[config.mk]
export PLATFORM = ihp-sg13g2
export DESIGN_NAME = quad_encoder_gen
export DESIGN_NICKNAME = d
export VERILOG_FILES = /design/src/rtl/quad_encoder_gen.sv
export SDC_FILE = /design/constraint.sdc
export NUM_CORES = 1
export LEC_CHECK = 0
export CAP_MARGIN = 10
export CORE_AREA = 20 20 234 237
export CTS_CLUSTER_DIAMETER = 120
export CTS_CLUSTER_SIZE = 7
export DETAILED_ROUTE_END_ITERATION = 7
export DIE_AREA = 0 0 254 257
export DONT_BUFFER_PORTS = 1
export GPL_TIMING_DRIVEN = 0
export HOLD_SLACK_MARGIN = 0.12
export PLACE_DENSITY_LB_ADDON = 0.3
export SLEW_MARGIN = 20
export SYNTH_ARGS = -nofsm -noshare
export SYNTH_HDL_FRONTEND = slang
export SYNTH_SLANG_ARGS = --single-unit
[constraint.sdc]
create_clock -name clk -period 2.3 [get_ports clk]
set_input_delay 0.115 -clock clk [delete_from_list [all_inputs] [get_ports clk]]
set_output_delay 0.115 -clock clk [all_outputs]
set_load 0.05 [all_outputs]
[src/rtl/quad_encoder_gen.sv]
// Quadrature pulse generator: emits Gray-coded A/B edges for a signed step count
// at a fixed per-move edge period, tracking the signed position a decoder would see.
module quad_encoder_gen #(
    parameter int WIDTH      = 32,
    parameter int PW         = 16,
    parameter int MIN_PERIOD = 2
) (
    input  logic             clk,
    input  logic             rst_n,
    input  logic             cmd_valid,
    output logic             cmd_ready,
    input  logic [WIDTH-1:0] cmd_steps,
    input  logic [PW-1:0]    cmd_period,
    input  logic             abort,
    input  logic             pos_clr,
    output logic             quadA,
    output logic             quadB,
    output logic             busy,
    output logic             done,
    output logic [WIDTH-1:0] position
);

    typedef enum logic [1:0] {
        S_IDLE,
        S_RUN,
        S_DONE
    } state_t;

    localparam logic [PW-1:0]    MIN_P = PW'(MIN_PERIOD);
    localparam logic [PW-1:0]    ONE_P = PW'(1);
    localparam logic [WIDTH-1:0] ONE_W = WIDTH'(1);

    state_t           r_state;
    state_t           w_next;
    logic [WIDTH-1:0] r_remaining;
    logic [WIDTH-1:0] r_position;
    logic [WIDTH-1:0] w_absSteps;
    logic [PW-1:0]    r_timer;
    logic [PW-1:0]    r_period;
    logic [PW-1:0]    w_cmdPeriod;
    logic             r_dir;
    logic             r_quadA;
    logic             r_quadB;
    logic             w_accept;
    logic             w_edgeDue;
    logic             w_emit;

    // The most negative step count maps to 2^(WIDTH-1), which still fits unsigned.
    assign w_absSteps  = cmd_steps[WIDTH-1] ? (~cmd_steps + ONE_W) : cmd_steps;
    assign w_cmdPeriod = (cmd_period < MIN_P) ? MIN_P : cmd_period;
    assign w_accept    = (r_state == S_IDLE) && cmd_valid;
    assign w_edgeDue   = (r_state == S_RUN) && (r_timer == '0);

    always_ff @(posedge clk or negedge rst_n) begin
        if (!rst_n) begin
            r_state <= S_IDLE;
        end else begin
            r_state <= w_next;
        end
    end

    // Abort beats a due edge: the move stops without emitting it.
    always_comb begin
        w_next = r_state;
        w_emit = 1'b0;
        case (r_state)
            S_IDLE: begin
                if (w_accept) begin
                    w_next = (cmd_steps == '0) ? S_DONE : S_RUN;
                end
            end
            S_RUN: begin
                if (abort) begin
                    w_next = S_IDLE;
                end else if (w_edgeDue) begin
                    w_emit = 1'b1;
                    if (r_remaining == ONE_W) begin
                        w_next = S_DONE;
                    end
                end
            end
            S_DONE: begin
                w_next = S_IDLE;
            end
            default: begin
                w_next = S_IDLE;
            end
        endcase
    end

    always_ff @(posedge clk or negedge rst_n) begin
        if (!rst_n) begin
            r_dir       <= 1'b0;
            r_remaining <= '0;
            r_period    <= '0;
            r_timer     <= '0;
        end else if (w_accept) begin
            r_dir       <= ~cmd_steps[WIDTH-1];
            r_remaining <= w_absSteps;
            r_period    <= w_cmdPeriod;
            r_timer     <= w_cmdPeriod - ONE_P;
        end else if (r_state == S_RUN) begin
            if (abort) begin
                r_remaining <= '0;
                r_timer     <= '0;
            end else if (w_edgeDue) begin
                r_remaining <= r_remaining - ONE_W;
                r_timer     <= r_period - ONE_P;
            end else begin
                r_timer     <= r_timer - ONE_P;
            end
        end
    end

    // Forward toggles A when A==B, else B; reverse does the opposite.
    always_ff @(posedge clk or negedge rst_n) begin
        if (!rst_n) begin
            r_quadA <= 1'b0;
            r_quadB <= 1'b0;
        end else if (w_emit) begin
            if ((r_quadA == r_quadB) == r_dir) begin
                r_quadA <= ~r_quadA;
            end else begin
                r_quadB <= ~r_quadB;
            end
        end
    end

    always_ff @(posedge clk or negedge rst_n) begin
        if (!rst_n) begin
            r_position <= '0;
        end else if (pos_clr) begin
            r_position <= '0;
        end else if (w_emit) begin
            r_position <= r_dir ? (r_position + ONE_W) : (r_position - ONE_W);
        end
    end

    assign cmd_ready = (r_state == S_IDLE);
    assign busy      = (r_state == S_RUN);
    assign done      = (r_state == S_DONE);
    assign quadA     = r_quadA;
    assign quadB     = r_quadB;
    assign position  = r_position;

endmodule
[Word level (Yosys, flattened, before mapping)]
Index checks and enable logic that the tools add are counted.
Word-level totals
  output and inout port bits: 37
  bits of input ports: 53
  register bits: 101
  logic and storage cells: 63
Operators by class
  $add $sub $neg: 7
  order comparisons: 1
  multiplexer cells: 22
  eq/ne operators: 8
  reductions and logical operators: 12
  bitwise logic cells: 5
Operator list (count)
  32-bit 2-to-1 mux: 8
  16-bit 2-to-1 mux: 5
  32-bit by 1-bit adder with 32-bit output, second input constant: 2
  32-bit by 1-bit subtractor with 32-bit output, second input constant: 2
  16-bit by 1-bit subtractor with 16-bit output, second input constant: 3
  32-bit by 1-bit == test with 1-bit output, second input constant: 1
  32-bit zero test: 1
  32-bit NOT: 1
  16-bit zero test: 1
  16-bit by 2-bit < comparator with 1-bit output, second input constant: 1
  2-bit 2-to-1 mux: 5
  3-bit by 2-bit inequality test with 1-bit output, second input constant: 2
  2-bit AND reduction: 3
  1-bit NOT: 4
  2-bit one-hot mux with 2 select lines: 1
  2-bit nonzero test: 2
  1-bit 2-to-1 mux: 3
  3-bit AND reduction: 1
  3-bit nonzero test: 1
  1-bit == test: 2
  2-bit by 1-bit == test with 1-bit output, second input constant: 1
  2-bit == test, second input constant: 1
  1-bit logical AND: 2
  2-bit zero test: 1
  2-bit by 1-bit inequality test with 1-bit output, second input constant: 1

[Longest topological paths before layout]
Gate-level depths: netlist of the first run.
  depth in word-level cells: 7
  gate-level depth with buffers: 12
  gate-level depth less buffers: 8

[Least setup slack after synthesis of the first run]
Ideal clock, no wire load.
  kind: reg-to-reg
  from: register r_position[0], in the netlist position[0]
  to: register r_position[28], in the netlist position[28]
  data arrival time: 1.618 ns
  data required time: 2.182 ns
  clock period less this slack: 1.736 ns
  buffers on the path: 2
  cell stages (with the launch flop): 10
  slack: 0.564 ns
  cells stage by stage: dfrbpq_1 -> buf_16 -> nand4_1 -> a221oi_1 -> and2_1 -> buf_8 -> nand4_1 -> nor3_2 -> a22oi_1 -> mux2_1
On the way
  longest elaborated chain between the ends: 4
Ends and longest elaborated chain
  start, declared: line 36  | logic [WIDTH-1:0] r_position;
  start signal, assigned: line 135  | r_position <= r_dir ? (r_position + ONE_W) : (r_position - ONE_W);
  32-bit by 1-bit subtractor with 32-bit output / 32-bit by 1-bit adder with 32-bit output (equally long branches): line 135
  32-bit 2-to-1 mux (*): line 135
  32-bit 2-to-1 mux (*): line 134  | end else if (w_emit) begin
  32-bit 2-to-1 mux (*): line 132  | end else if (pos_clr) begin
Every way passes the cells marked *; elsewhere a longest branch is shown, timed or not. The select of a mux whose other input is x is not followed.
A chain may end at the register's enable or synchronous reset.

[Worst setup path after layout of the first run]
  from: register r_state[1]
  to: register r_timer[5]
On the way
  longest elaborated chain between the ends: 6
Ends and longest elaborated chain
  start, declared: line 33  | state_t r_state;
  start signal, assigned: line 58  | r_state <= w_next;
  2-bit by 1-bit == test with 1-bit output (*)
  named net busy: line 18  | output logic busy,
  1-bit logical AND: line 52  | assign w_edgeDue = (r_state == S_RUN) && (r_timer == '0);
  16-bit 2-to-1 mux: line 106  | end else if (w_edgeDue) begin
  16-bit 2-to-1 mux: line 103  | if (abort) begin
  16-bit 2-to-1 mux: line 102  | end else if (r_state == S_RUN) begin
  16-bit 2-to-1 mux: line 97  | end else if (w_accept) begin
  end signal, assigned: line 101  | r_timer <= w_cmdPeriod - ONE_P;
  end signal, assigned: line 108  | r_timer <= r_period - ONE_P;
  end signal, assigned: line 110  | r_timer <= r_timer - ONE_P;
  end, declared: line 38  | logic [PW-1:0] r_timer;
The timed path passes the listed nets; every way through them passes the cells marked *. The select of a mux whose other input is x is not followed.

==> impl_metrics.csv, run 1 <==
group,metric,value,unit
run_status,status,"finished, violations left",
run_status,violations,"max-fanout violations",
timing,fin_crit_sh,92.3,%
yosys,synth_top_cells_by_area,"dfrbpq_1 36%, o21ai_1 8.0%, nor2_1 4.7%",
clock_network,clock-root-buffer,"buf_8",
clock_network,clock_sinks,101,
timing,clock.fmax,471,MHz
timing,hold_violations,0,
critical_path,r2r_start,"r_state[1]",
yosys,syn_area,13600,sq um
yosys,synth_top_area_share,36.5,%
grt,grt_pass1_vias,7268,
power_and_ir_drop,powerDensity,360,nW/um^2
grt,grt_max_degree,102,
finish,multi_input_area,7480,sq um
min_path,min_from,"cmd_steps[14]",
clock_network,cts_tree,"done",
yosys,synth_comb_area_leader,"simple AND/OR/NAND/NOR gates",
drt,via_per_inst,6.77,
power_and_ir_drop,finalPower,0.00562,W
floorplan,die_h,257,um
critical_path,start_kind,"register",
clock_network,clk_transition_reported_paths,0.03,ns
drt,dr.pass1.iters,4,
drt,vias,7198,
min_path,min_path_type,"primary input to register",
yosys,ys_seq_area_share,36.5,%
timing,drv_fanout,3,
yosys,yosysTopAreaCell,"dfrbpq_1",
critical_path,cp.arrival,2.31,ns
place,gp_congestion,0.508,
floorplan,dieArea,65300,sq um
clock_network,htreeDepth,4,
power_and_ir_drop,leakage,1940,nW
grt,grt_pass1_wl,52.0,mm
clock_network,clk-insertion-delay-late,0.30,ns
floorplan,ioPinCount,90,
yosys,synthCells,941,
yosys,syn-num-nets,994,
critical_path,rr_worst_depth,13,
floorplan,chipWidth,254,um
critical_path,worstPathRequired,2.49,ns
timing,rsz0062_at_grt,"no",
floorplan,start_util,30.0,%
critical_path,timing.rr.end,"r_timer[5]",
yosys,synthXorXnorAreaFrac,7.71,%
floorplan,rows,56,
drt,wl,34.4,mm
finish,n_antenna_cell,0,
timing,finalSetupViolCount,0,
timing,finalMaxSlewViolations,0,
place,numPortBuffers,0,
timing,fin_crit,2.12,ns
power_and_ir_drop,vdd_drop_max,6.01,mV
critical_path,crit_start,"r_state[1]",
critical_path,critPathCaptureType,"register",
timing,fin_setup_tns,0,ns
finish,final_nets,1107,
timing,worstMarginPinSlew,0.559,ns
critical_path,critPathKind,"register to register",
grt,antenna_found_initial,0,
finish,final-seq-area,4950,sq um
yosys,ys_ff_latch,101,
yosys,avgSynthCellArea,14.4,sq um
yosys,synth_compound_area_share,15.6,%
min_path,min_to,"r_remaining[16]",
grt,grt_util_all_layers,6.94,%
drt,first_iter_violations,372,
yosys,synthSimpleGateAreaFrac,28.6,%
yosys,ys_types,36,
yosys,synth_mux_area_share,3.21,%
clock_network,clockBufferDepth,2,
drt,avgRoutedWirePerCell,32.4,um
critical_path,reg2reg_setup_slack,0.18,ns
finish,drive_gt1_share,6.11,%
drt,drc,0,
run,maxCapViolations,0,
grt,grt-ovfl-total,0,
critical_path,crit_fanout,8,
timing,slew_headroom,77.7,%
place,hpwlAfterDp,25.8,mm
floorplan,coreArea,45200,sq um
min_path,min_delay_path_depth,4,
drt,antenna_left,0,
floorplan,tap_cells,0,
timing,finClkSkew,0.00377,ns
yosys,synth_warnings,1,
clock_network,cts-buffers-inserted,17,
finish,syn_to_final_growth,14.9,%
finish,fillers,2959,
-- worst max-delay path: stages, from the launching register on --
cell and delay [ns]:
dfrbpq_1 0.21, nand2b_1 0.10, buf_2 0.12, inv_2 0.19, nand3b_1 0.11, buf_1 0.13
nor3_1 0.12, buf_2 0.11, buf_2 0.15, buf_2 0.13, buf_1 0.20, a21oi_1 0.11
a221oi_1 0.17, a21o_1 0.15
-- worst max path at each step --
stage,end,slack (ns),depth (start not counted)
global route,position[24],0.02,11
floorplan,position[28],0.56,9
CTS,r_remaining[16],0.009,12
finish,r_timer[5],0.18,13
global placement,position[24],0.21,10
detailed placement,r_timer[5],-0.07,13
-- metrics by stage --
stage	area, sq um	utilization, %	std cells	worst slack (ns)	hold WS (ns)
finish	15600	34.5	1063	0.178	0.135
global route	15600	34.5	1063	0.0159	0.121
global placement	13600	30.0	941	0.213	0.249
detailed placement	13800	30.6	980	-0.0702	0.249
CTS	15500	34.3	1060	0.00912	-0.0483
floorplan	13600	-	941	0.564	0.212
-- Yosys cell counts --
cell	number
a21oi_1	54
nand2b_1	17
nor3_2	3
nor4_2	5
and3_1	8
buf_2	11
nor4_1	30
nand3b_1	8
a21o_1	10
buf_1	55
and4_2	1
nor3_1	42
nand4_1	27
buf_4	2
a221oi_1	7
or4_1	14
xor2_1	35
nor2b_1	15
nand2_1	64
xnor2_1	37
or3_2	2
or3_1	6
a22oi_1	29
or2_1	22
dfrbpq_1	101
and2_1	25
or4_2	2
o21ai_1	120
nand3_1	29
inv_1	26
buf_16	3
or2_2	1
nor2_1	88
mux2_1	24
buf_8	14
and4_1	4
-- final cells by class --
class / count / share of cell area (%)
plain buffers: 85 / 6.38
clock buffers: 17 / 4.81
clock inverters: 11 / 0.384
inverters: 26 / 0.920
multi-input cells: 729 / 48.0
flip-flops and latches: 101 / 31.7
repair buffers: 94 / 7.78
-- power breakdown --
part / internal, W / switching (W)
registers: 0.00275 / 0.000187
logic: 0.000450 / 0.000591
clock network: 0.00106 / 0.000576
total: 0.00426 / 0.00135
-- kinds of logic (layout without fill, tap and decap cells) --
group / count (synthesis) / count (layout)
and+or+nand+nor: 413 / 413
xor gates and xnor gates: 72 / 72
muxes: 24 / 24
buffers and inverters: 111 / 233
DFF: 101 / 101
AOI/OAI and AO/OA: 220 / 220
-- sequential cells by signal, summed over array words and instances (netlist names) --
register	flops
quadB	1
r_state	2
r_dir	1
r_timer	16
position	32
quadA	1
r_remaining	32
r_period	16
-- layer usage --
| layer | vias up | global-route usage (%) | routed length, um |
|---|---|---|---|
| Metal2 | 3376 | 17.0 | 17400 |
| Metal3 | 182 | 11.3 | 15600 |
| Metal4 | 6 | 0.114 | 1260 |
| Metal5 | - | 0 | 105 |
| Metal1 | 3634 | - | - |
-- timing repair --
item	4_1_cts	5_1_grt
setup buffers	0	0
resized for setup	1	2
endpoints found under the hold margin	150	91
setup endpoints to repair	1	14
hold buffers	52	3
-- cells in the final DEF (no fill, tap or decap), types with 10 or more instances in the layout --
cell type,n
buf_16,20
buf_2,12
a21o_1,10
nor2_1,87
and2_1,25
o21ai_1,120
a21oi_1,54
nand4_1,27
xor2_1,35
or4_1,14
nand2_1,64
xnor2_1,37
a22oi_1,29
or2_1,22
nor2b_1,15
dlygate4sd3_1,54
mux2_1,24
nand2b_1,17
buf_1,93
nor4_1,30
dfrbpq_1,101
buf_8,15
nor3_1,42
inv_1,36
nand3_1,29
No activity file was read; power rests on OpenSTA's default activity.
==> inputs of run 2 (changes only) <==
Settings changed: CTS_BUF_LIST set to sg13g2_buf_4.
==> impl_metrics.csv, run 2 (synthesized netlist as in run 1, its figures left out) <==
group,metric,value,unit
critical_path,crit_fanout,8,
critical_path,cp.arrival,2.35,ns
floorplan,chipWidth,254,um
floorplan,rows,56,
grt,grt_util_all_layers,6.92,%
clock_network,post-cts-setup-buffers,0,
finish,layout_common_cells,"120 x o21ai_1, 101 x dfrbpq_1, 93 x buf_1",
drt,wl_metal4,1.29,mm
timing,finalMaxSlewViolations,0,
critical_path,path_cells,"nand2b_1, buf_2, inv_2, nand3b_1, buf_1, nor3_1, buf_2, buf_2, buf_2, buf_1, a21oi_1, a221oi_1, a21o_1",
timing,drv_fanout,3,
finish,drive_gt1_share,6.11,%
critical_path,r2r_start,"r_state[1]",
run_status,violations,"max-fanout violations",
floorplan,die_h,257,um
floorplan,ioPinCount,90,
power_and_ir_drop,vdd_drop_max,2.90,mV
drt,wl,34.4,mm
grt,grt_max_degree,102,
critical_path,cp_slowest_cell,"dfrbpq_1",
drt,avgRoutedWirePerCell,32.4,um
drt,via_per_inst,6.83,
power_and_ir_drop,powerDensity,312,nW/um^2
critical_path,worst-path-buf-inv,7,
run_status,status,"finished, violations left",
floorplan,coreArea,45200,sq um
timing,rsz0062_at_grt,"no",
timing,fin_crit_sh,93.4,%
clock_network,clock_sinks,101,
finish,final_common_cell,"o21ai_1",
floorplan,tap_cells,0,
timing,fin_setup_tns,0,ns
critical_path,critPathCaptureType,"register",
min_path,min_delay_path_depth,5,
place,numPortBuffers,0,
clock_network,htreeDepth,4,
clock_network,clk_transition_reported_paths,0.06,ns
finish,syn_to_final_growth,11.2,%
power_and_ir_drop,leakage,1950,nW
critical_path,critPathKind,"register to register",
min_path,min_path_type,"primary input to register",
critical_path,max_stage_delay,0.22,ns
finish,fillers,2997,
drt,drc,0,
timing,clock.fmax,465,MHz
finish,fin_util,33.4,%
clock_network,clock-root-buffer,"buf_4",
clock_network,clockBufferDepth,2,
critical_path,start_kind,"register",
clock_network,cts-buffers-inserted,17,
critical_path,reg2reg_setup_slack,0.15,ns
timing,finalSetupViolCount,0,
min_path,min_to,"r_timer[3]",
floorplan,start_util,30.0,%
finish,final_nets,1107,
finish,n_antenna_cell,0,
timing,worstMarginPinSlew,0.829,ns
timing,finClkSkew,0.0111,ns
clock_network,clk-insertion-delay-late,0.31,ns
place,gp_congestion,0.508,
run,maxCapViolations,0,
grt,grt-ovfl-total,0,
critical_path,timing.rr.end,"r_timer[5]",
drt,wl_metal3,15.8,mm
place,hpwlAfterDp,25.8,mm
drt,dr.pass1.iters,5,
drt,vias,7257,
critical_path,crit_family,"buffers and inverters",
drt,wl_metal2,17.3,mm
drt,antenna_left,0,
grt,grt_pass1_wl,52.0,mm
timing,hold_violations,0,
clock_network,cts_tree,"done",
grt,antenna_found_initial,0,
grt,grt_pass1_vias,7260,
critical_path,rr_worst_depth,13,
critical_path,cpMostUsedCell,"buf_2",
min_path,min_from,"cmd_period[0]",
critical_path,worstPathRequired,2.50,ns
timing,slew_headroom,66.9,%
floorplan,dieArea,65300,sq um
timing,fin_crit,2.15,ns
drt,first_iter_violations,383,
[run 2: cell types whose count changed in the layout (fill, tap and decap cells not counted)]
cell / change
buf_4: +17
buf_16: -16
buf_8: -1
[run 2: worst max path at each step]
stage	startpoint	end	slack [ns]	depth (start not counted)
3_3_place_gp	r_state[1]	position[24]	0.21	10
5_1_grt	r_state[1]	r_timer[5]	0.0005	13
2_1_floorplan	position[0]	position[28]	0.56	9
3_5_place_dp	r_state[1]	r_timer[5]	-0.07	13
6_report	r_state[1]	r_timer[5]	0.15	13
4_1_cts	r_state[0]	r_remaining[16]	0.002	12
[run 2: area by class of cell]
type                            count  area, sq um  share of cell area (%)
Buffer                             85          994                    6.59
Multi-Input combinational cell    729         7480                    49.6
Sequential cell                   101         4950                    32.8
Clock buffer                       17          247                    1.64
Inverter                           26          143                   0.950
Timing Repair Buffer               94         1210                    8.04
Clock inverter                     11         59.9                   0.397
[run 2: layer usage]
layer / share of wire [%] / track usage, % / vias to the layer above
Metal5: 0 / 0 / -
Metal4: 3.7 / 0.175 / 0
Metal3: 46 / 11.3 / 213
Metal2: 50 / 16.8 / 3411
Metal1: - / - / 3633
[run 2: report_power, final]
group | switching [W] | internal, W | total [W]
logic | 0.000593 | 0.000451 | 0.00104
registers | 0.000187 | 0.00274 | 0.00293
clock network | 0.000444 | 0.000286 | 0.000732
[run 2: worst reg2reg max path: cells and delay by family, from the launching register on]
family | cells | stage delay, ns
buffers and inverters | 7 | 1.03
AOI/OAI and AO/OA | 3 | 0.44
DFF | 1 | 0.22
and+or+nand+nor | 3 | 0.33
[run 2: repair_timing]
item / CTS / global route
endpoints found under the hold margin: 167 / 80
hold buffers: 53 / 2
setup endpoints to repair: 3 / 16
resized for setup: 1 / 2
[run 2: metrics by stage]
stage               instances  hold slack [ns]  cell area, sq um  power, W  worst slack [ns]
detailed placement        980            0.249             13800   0.00389           -0.0702
finish                   1063            0.141             15100   0.00470             0.151
floorplan                 941            0.212             13600   0.00362             0.564
global route             1063            0.128             15100   0.00492          0.000480
CTS                      1061          -0.0553             15000   0.00468           0.00160
global placement          941            0.249             13600   0.00385             0.213
==> inputs of run 3 (changes only) <==
Settings changed: CORE_AREA 20 20 234 237 to 20 20 216 257, CTS_CLUSTER_SIZE 7 to not set, DIE_AREA 0 0 254 257 to 0 0 236 277.
==> impl_metrics.csv, run 3 (synthesized netlist as in run 1, its figures left out) <==
group,metric,value,unit
power_and_ir_drop,powerDensity,309,nW/um^2
clock_network,cts_tree,"done",
run_status,violations,"max-fanout violations",
place,numPortBuffers,0,
critical_path,critPathCaptureType,"register",
finish,n_antenna_cell,0,
run_status,status,"finished, violations left",
power_and_ir_drop,clockPowerShare,15.5,%
grt,grt_max_degree,67,
drt,drc,0,
place,place_inst,980,
power_and_ir_drop,p_comb_share,22.6,%
floorplan,rows,61,
clock_network,clk_transition_reported_paths,0.06,ns
critical_path,start_kind,"register",
critical_path,crit_fanout,8,
drt,via_per_inst,6.94,
finish,layout_common_cells,"120 x o21ai_1, 109 x buf_1, 101 x dfrbpq_1",
power_and_ir_drop,leakage,1930,nW
drt,antenna_left,0,
critical_path,reg2reg_setup_slack,0.15,ns
floorplan,dieArea,65400,sq um
drt,avgRoutedWirePerCell,33.0,um
clock_network,clock_sinks,101,
finish,fin_cells,1086,
clock_network,clock-root-buffer,"buf_4",
grt,grt_pass1_vias,7357,
drt,wl_metal2,19.1,mm
run,maxCapViolations,0,
critical_path,cp_slowest_cell,"dfrbpq_1",
power_and_ir_drop,p_sw_share,26.3,%
clock_network,clockBufferDepth,2,
timing,finalMaxSlewViolations,0,
drt,vias,7539,
critical_path,cpMostUsedCell,"buf_2",
floorplan,die_h,277,um
drt,wl,35.9,mm
timing,drv_fanout,1,
floorplan,tap_cells,0,
power_and_ir_drop,vdd_drop_max,3.84,mV
finish,final_common_cell,"o21ai_1",
timing,clock.fmax,464,MHz
timing,hold_violations,0,
critical_path,crit_cells,13,
finish,syn_to_final_growth,12.7,%
timing,finalSetupViolCount,0,
place,gp_congestion,0.498,
grt,grt_pass1_wl,53.3,mm
critical_path,crit_family,"buffers and inverters",
critical_path,critPathKind,"register to register",
min_path,min_path_type,"primary input to register",
drt,wl_metal3,15.2,mm
min_path,min_delay_path_depth,4,
power_and_ir_drop,p_seq_share,61.8,%
clock_network,cts-buffers-inserted,17,
timing,slew_headroom,80.4,%
clock_network,clk-insertion-delay-late,0.32,ns
clock_network,htreeDepth,4,
drt,dr.pass1.iters,5,
power_and_ir_drop,p_int,0.00348,W
place,hpwlAfterDp,26.1,mm
critical_path,worstPathRequired,2.50,ns
floorplan,ioPinCount,90,
timing,finClkSkew,0.0170,ns
timing,fin_crit_sh,93.6,%
timing,fin_crit,2.15,ns
grt,grt_util_all_layers,7.12,%
timing,worstMarginPinSlew,0.493,ns
critical_path,path_cells,"nand2b_1, buf_2, inv_2, nand3b_1, buf_1, nor3_1, buf_2, buf_2, buf_2, buf_1, a21oi_1, a221oi_1, a21o_1",
power_and_ir_drop,p_sw,0.00124,W
floorplan,coreArea,45200,sq um
floorplan,start_util,30.0,%
drt,first_iter_violations,441,
finish,drive_gt1_share,6.17,%
finish,fin_util,33.8,%
critical_path,worst-path-buf-inv,7,
grt,grt-ovfl-total,0,
drt,wl_metal4,1.50,mm
finish,final_nets,1130,
grt,antenna_found_initial,0,
critical_path,rr_worst_depth,13,
timing,rsz0062_at_grt,"no",
floorplan,chipWidth,236,um
critical_path,max_stage_delay,0.22,ns
critical_path,cp.arrival,2.35,ns
[run 3: power groups by stage]
stage / Clock, W / Sequential [W] / Combinational (W)
CTS: 0.000767 / 0.00293 / 0.00105
finish: 0.000734 / 0.00292 / 0.00107
global route: 0.000833 / 0.00294 / 0.00118
detailed placement: 0 / 0.00296 / 0.000943
floorplan: 0 / 0.00290 / 0.000715
global placement: 0 / 0.00295 / 0.000909
[run 3: worst paths after layout]
path | start | end
setup / recovery | r_state[1] | r_timer[5]
hold / removal | cmd_steps[12] | r_remaining[13]
setup reg to reg | r_state[1] | r_timer[5]
hold reg to reg | r_remaining[10] | r_remaining[10]
max in group asynchronous | rst_n | r_period[3]
min in group asynchronous | rst_n | r_timer[6]
[run 3: per-stage QoR]
step / setup WS, ns / hold WS, ns / TNS [ns] / power [W] / cell area (sq um)
6_report: 0.147 / 0.150 / 0 / 0.00473 / 15300
5_1_grt: 0.00267 / 0.129 / 0 / 0.00496 / 15300
4_1_cts: 0.0659 / 0.122 / 0 / 0.00474 / 15100
3_5_place_dp: -0.0687 / 0.249 / -0.375 / 0.00390 / 13800
3_3_place_gp: 0.189 / 0.248 / 0 / 0.00386 / 13600
2_1_floorplan: 0.564 / 0.212 / 0 / 0.00362 / 13600
[run 3: final cells by class]
class                   count  area (sq um)
plain buffers              85           994
fillers                  3009         29900
inverters                  26           143
flip-flops and latches    101          4950
clock inverters            11          59.9
multi-input cells         729          7490
clock buffers              17           247
repair buffers            117          1400
[run 3: tightest hold or removal path, delay by kind of cell]
family	cells	cell delay, ns
AOI/OAI and AO/OA	2	0.14
xor gates and xnor gates	1	0.08
and+or+nand+nor	1	0.09
[run 3: metal layers]
| layer | part of all wire, % | vias up | track usage [%] |
|---|---|---|---|
| Metal5 | 0 | - | 0 |
| Metal4 | 4.2 | 0 | 0.0726 |
| Metal3 | 43 | 241 | 10.6 |
| Metal2 | 53 | 3625 | 18.6 |
| Metal1 | - | 3673 | - |
[run 3: repair_timing]
item                       in CTS  in global routing
hold buffers                   58                  2
gates resized for setup         2                  3
setup endpoints to repair      15                 16
pin swaps                       0                  1
setup buffers                   0                  1
hold endpoints to repair      102                  2
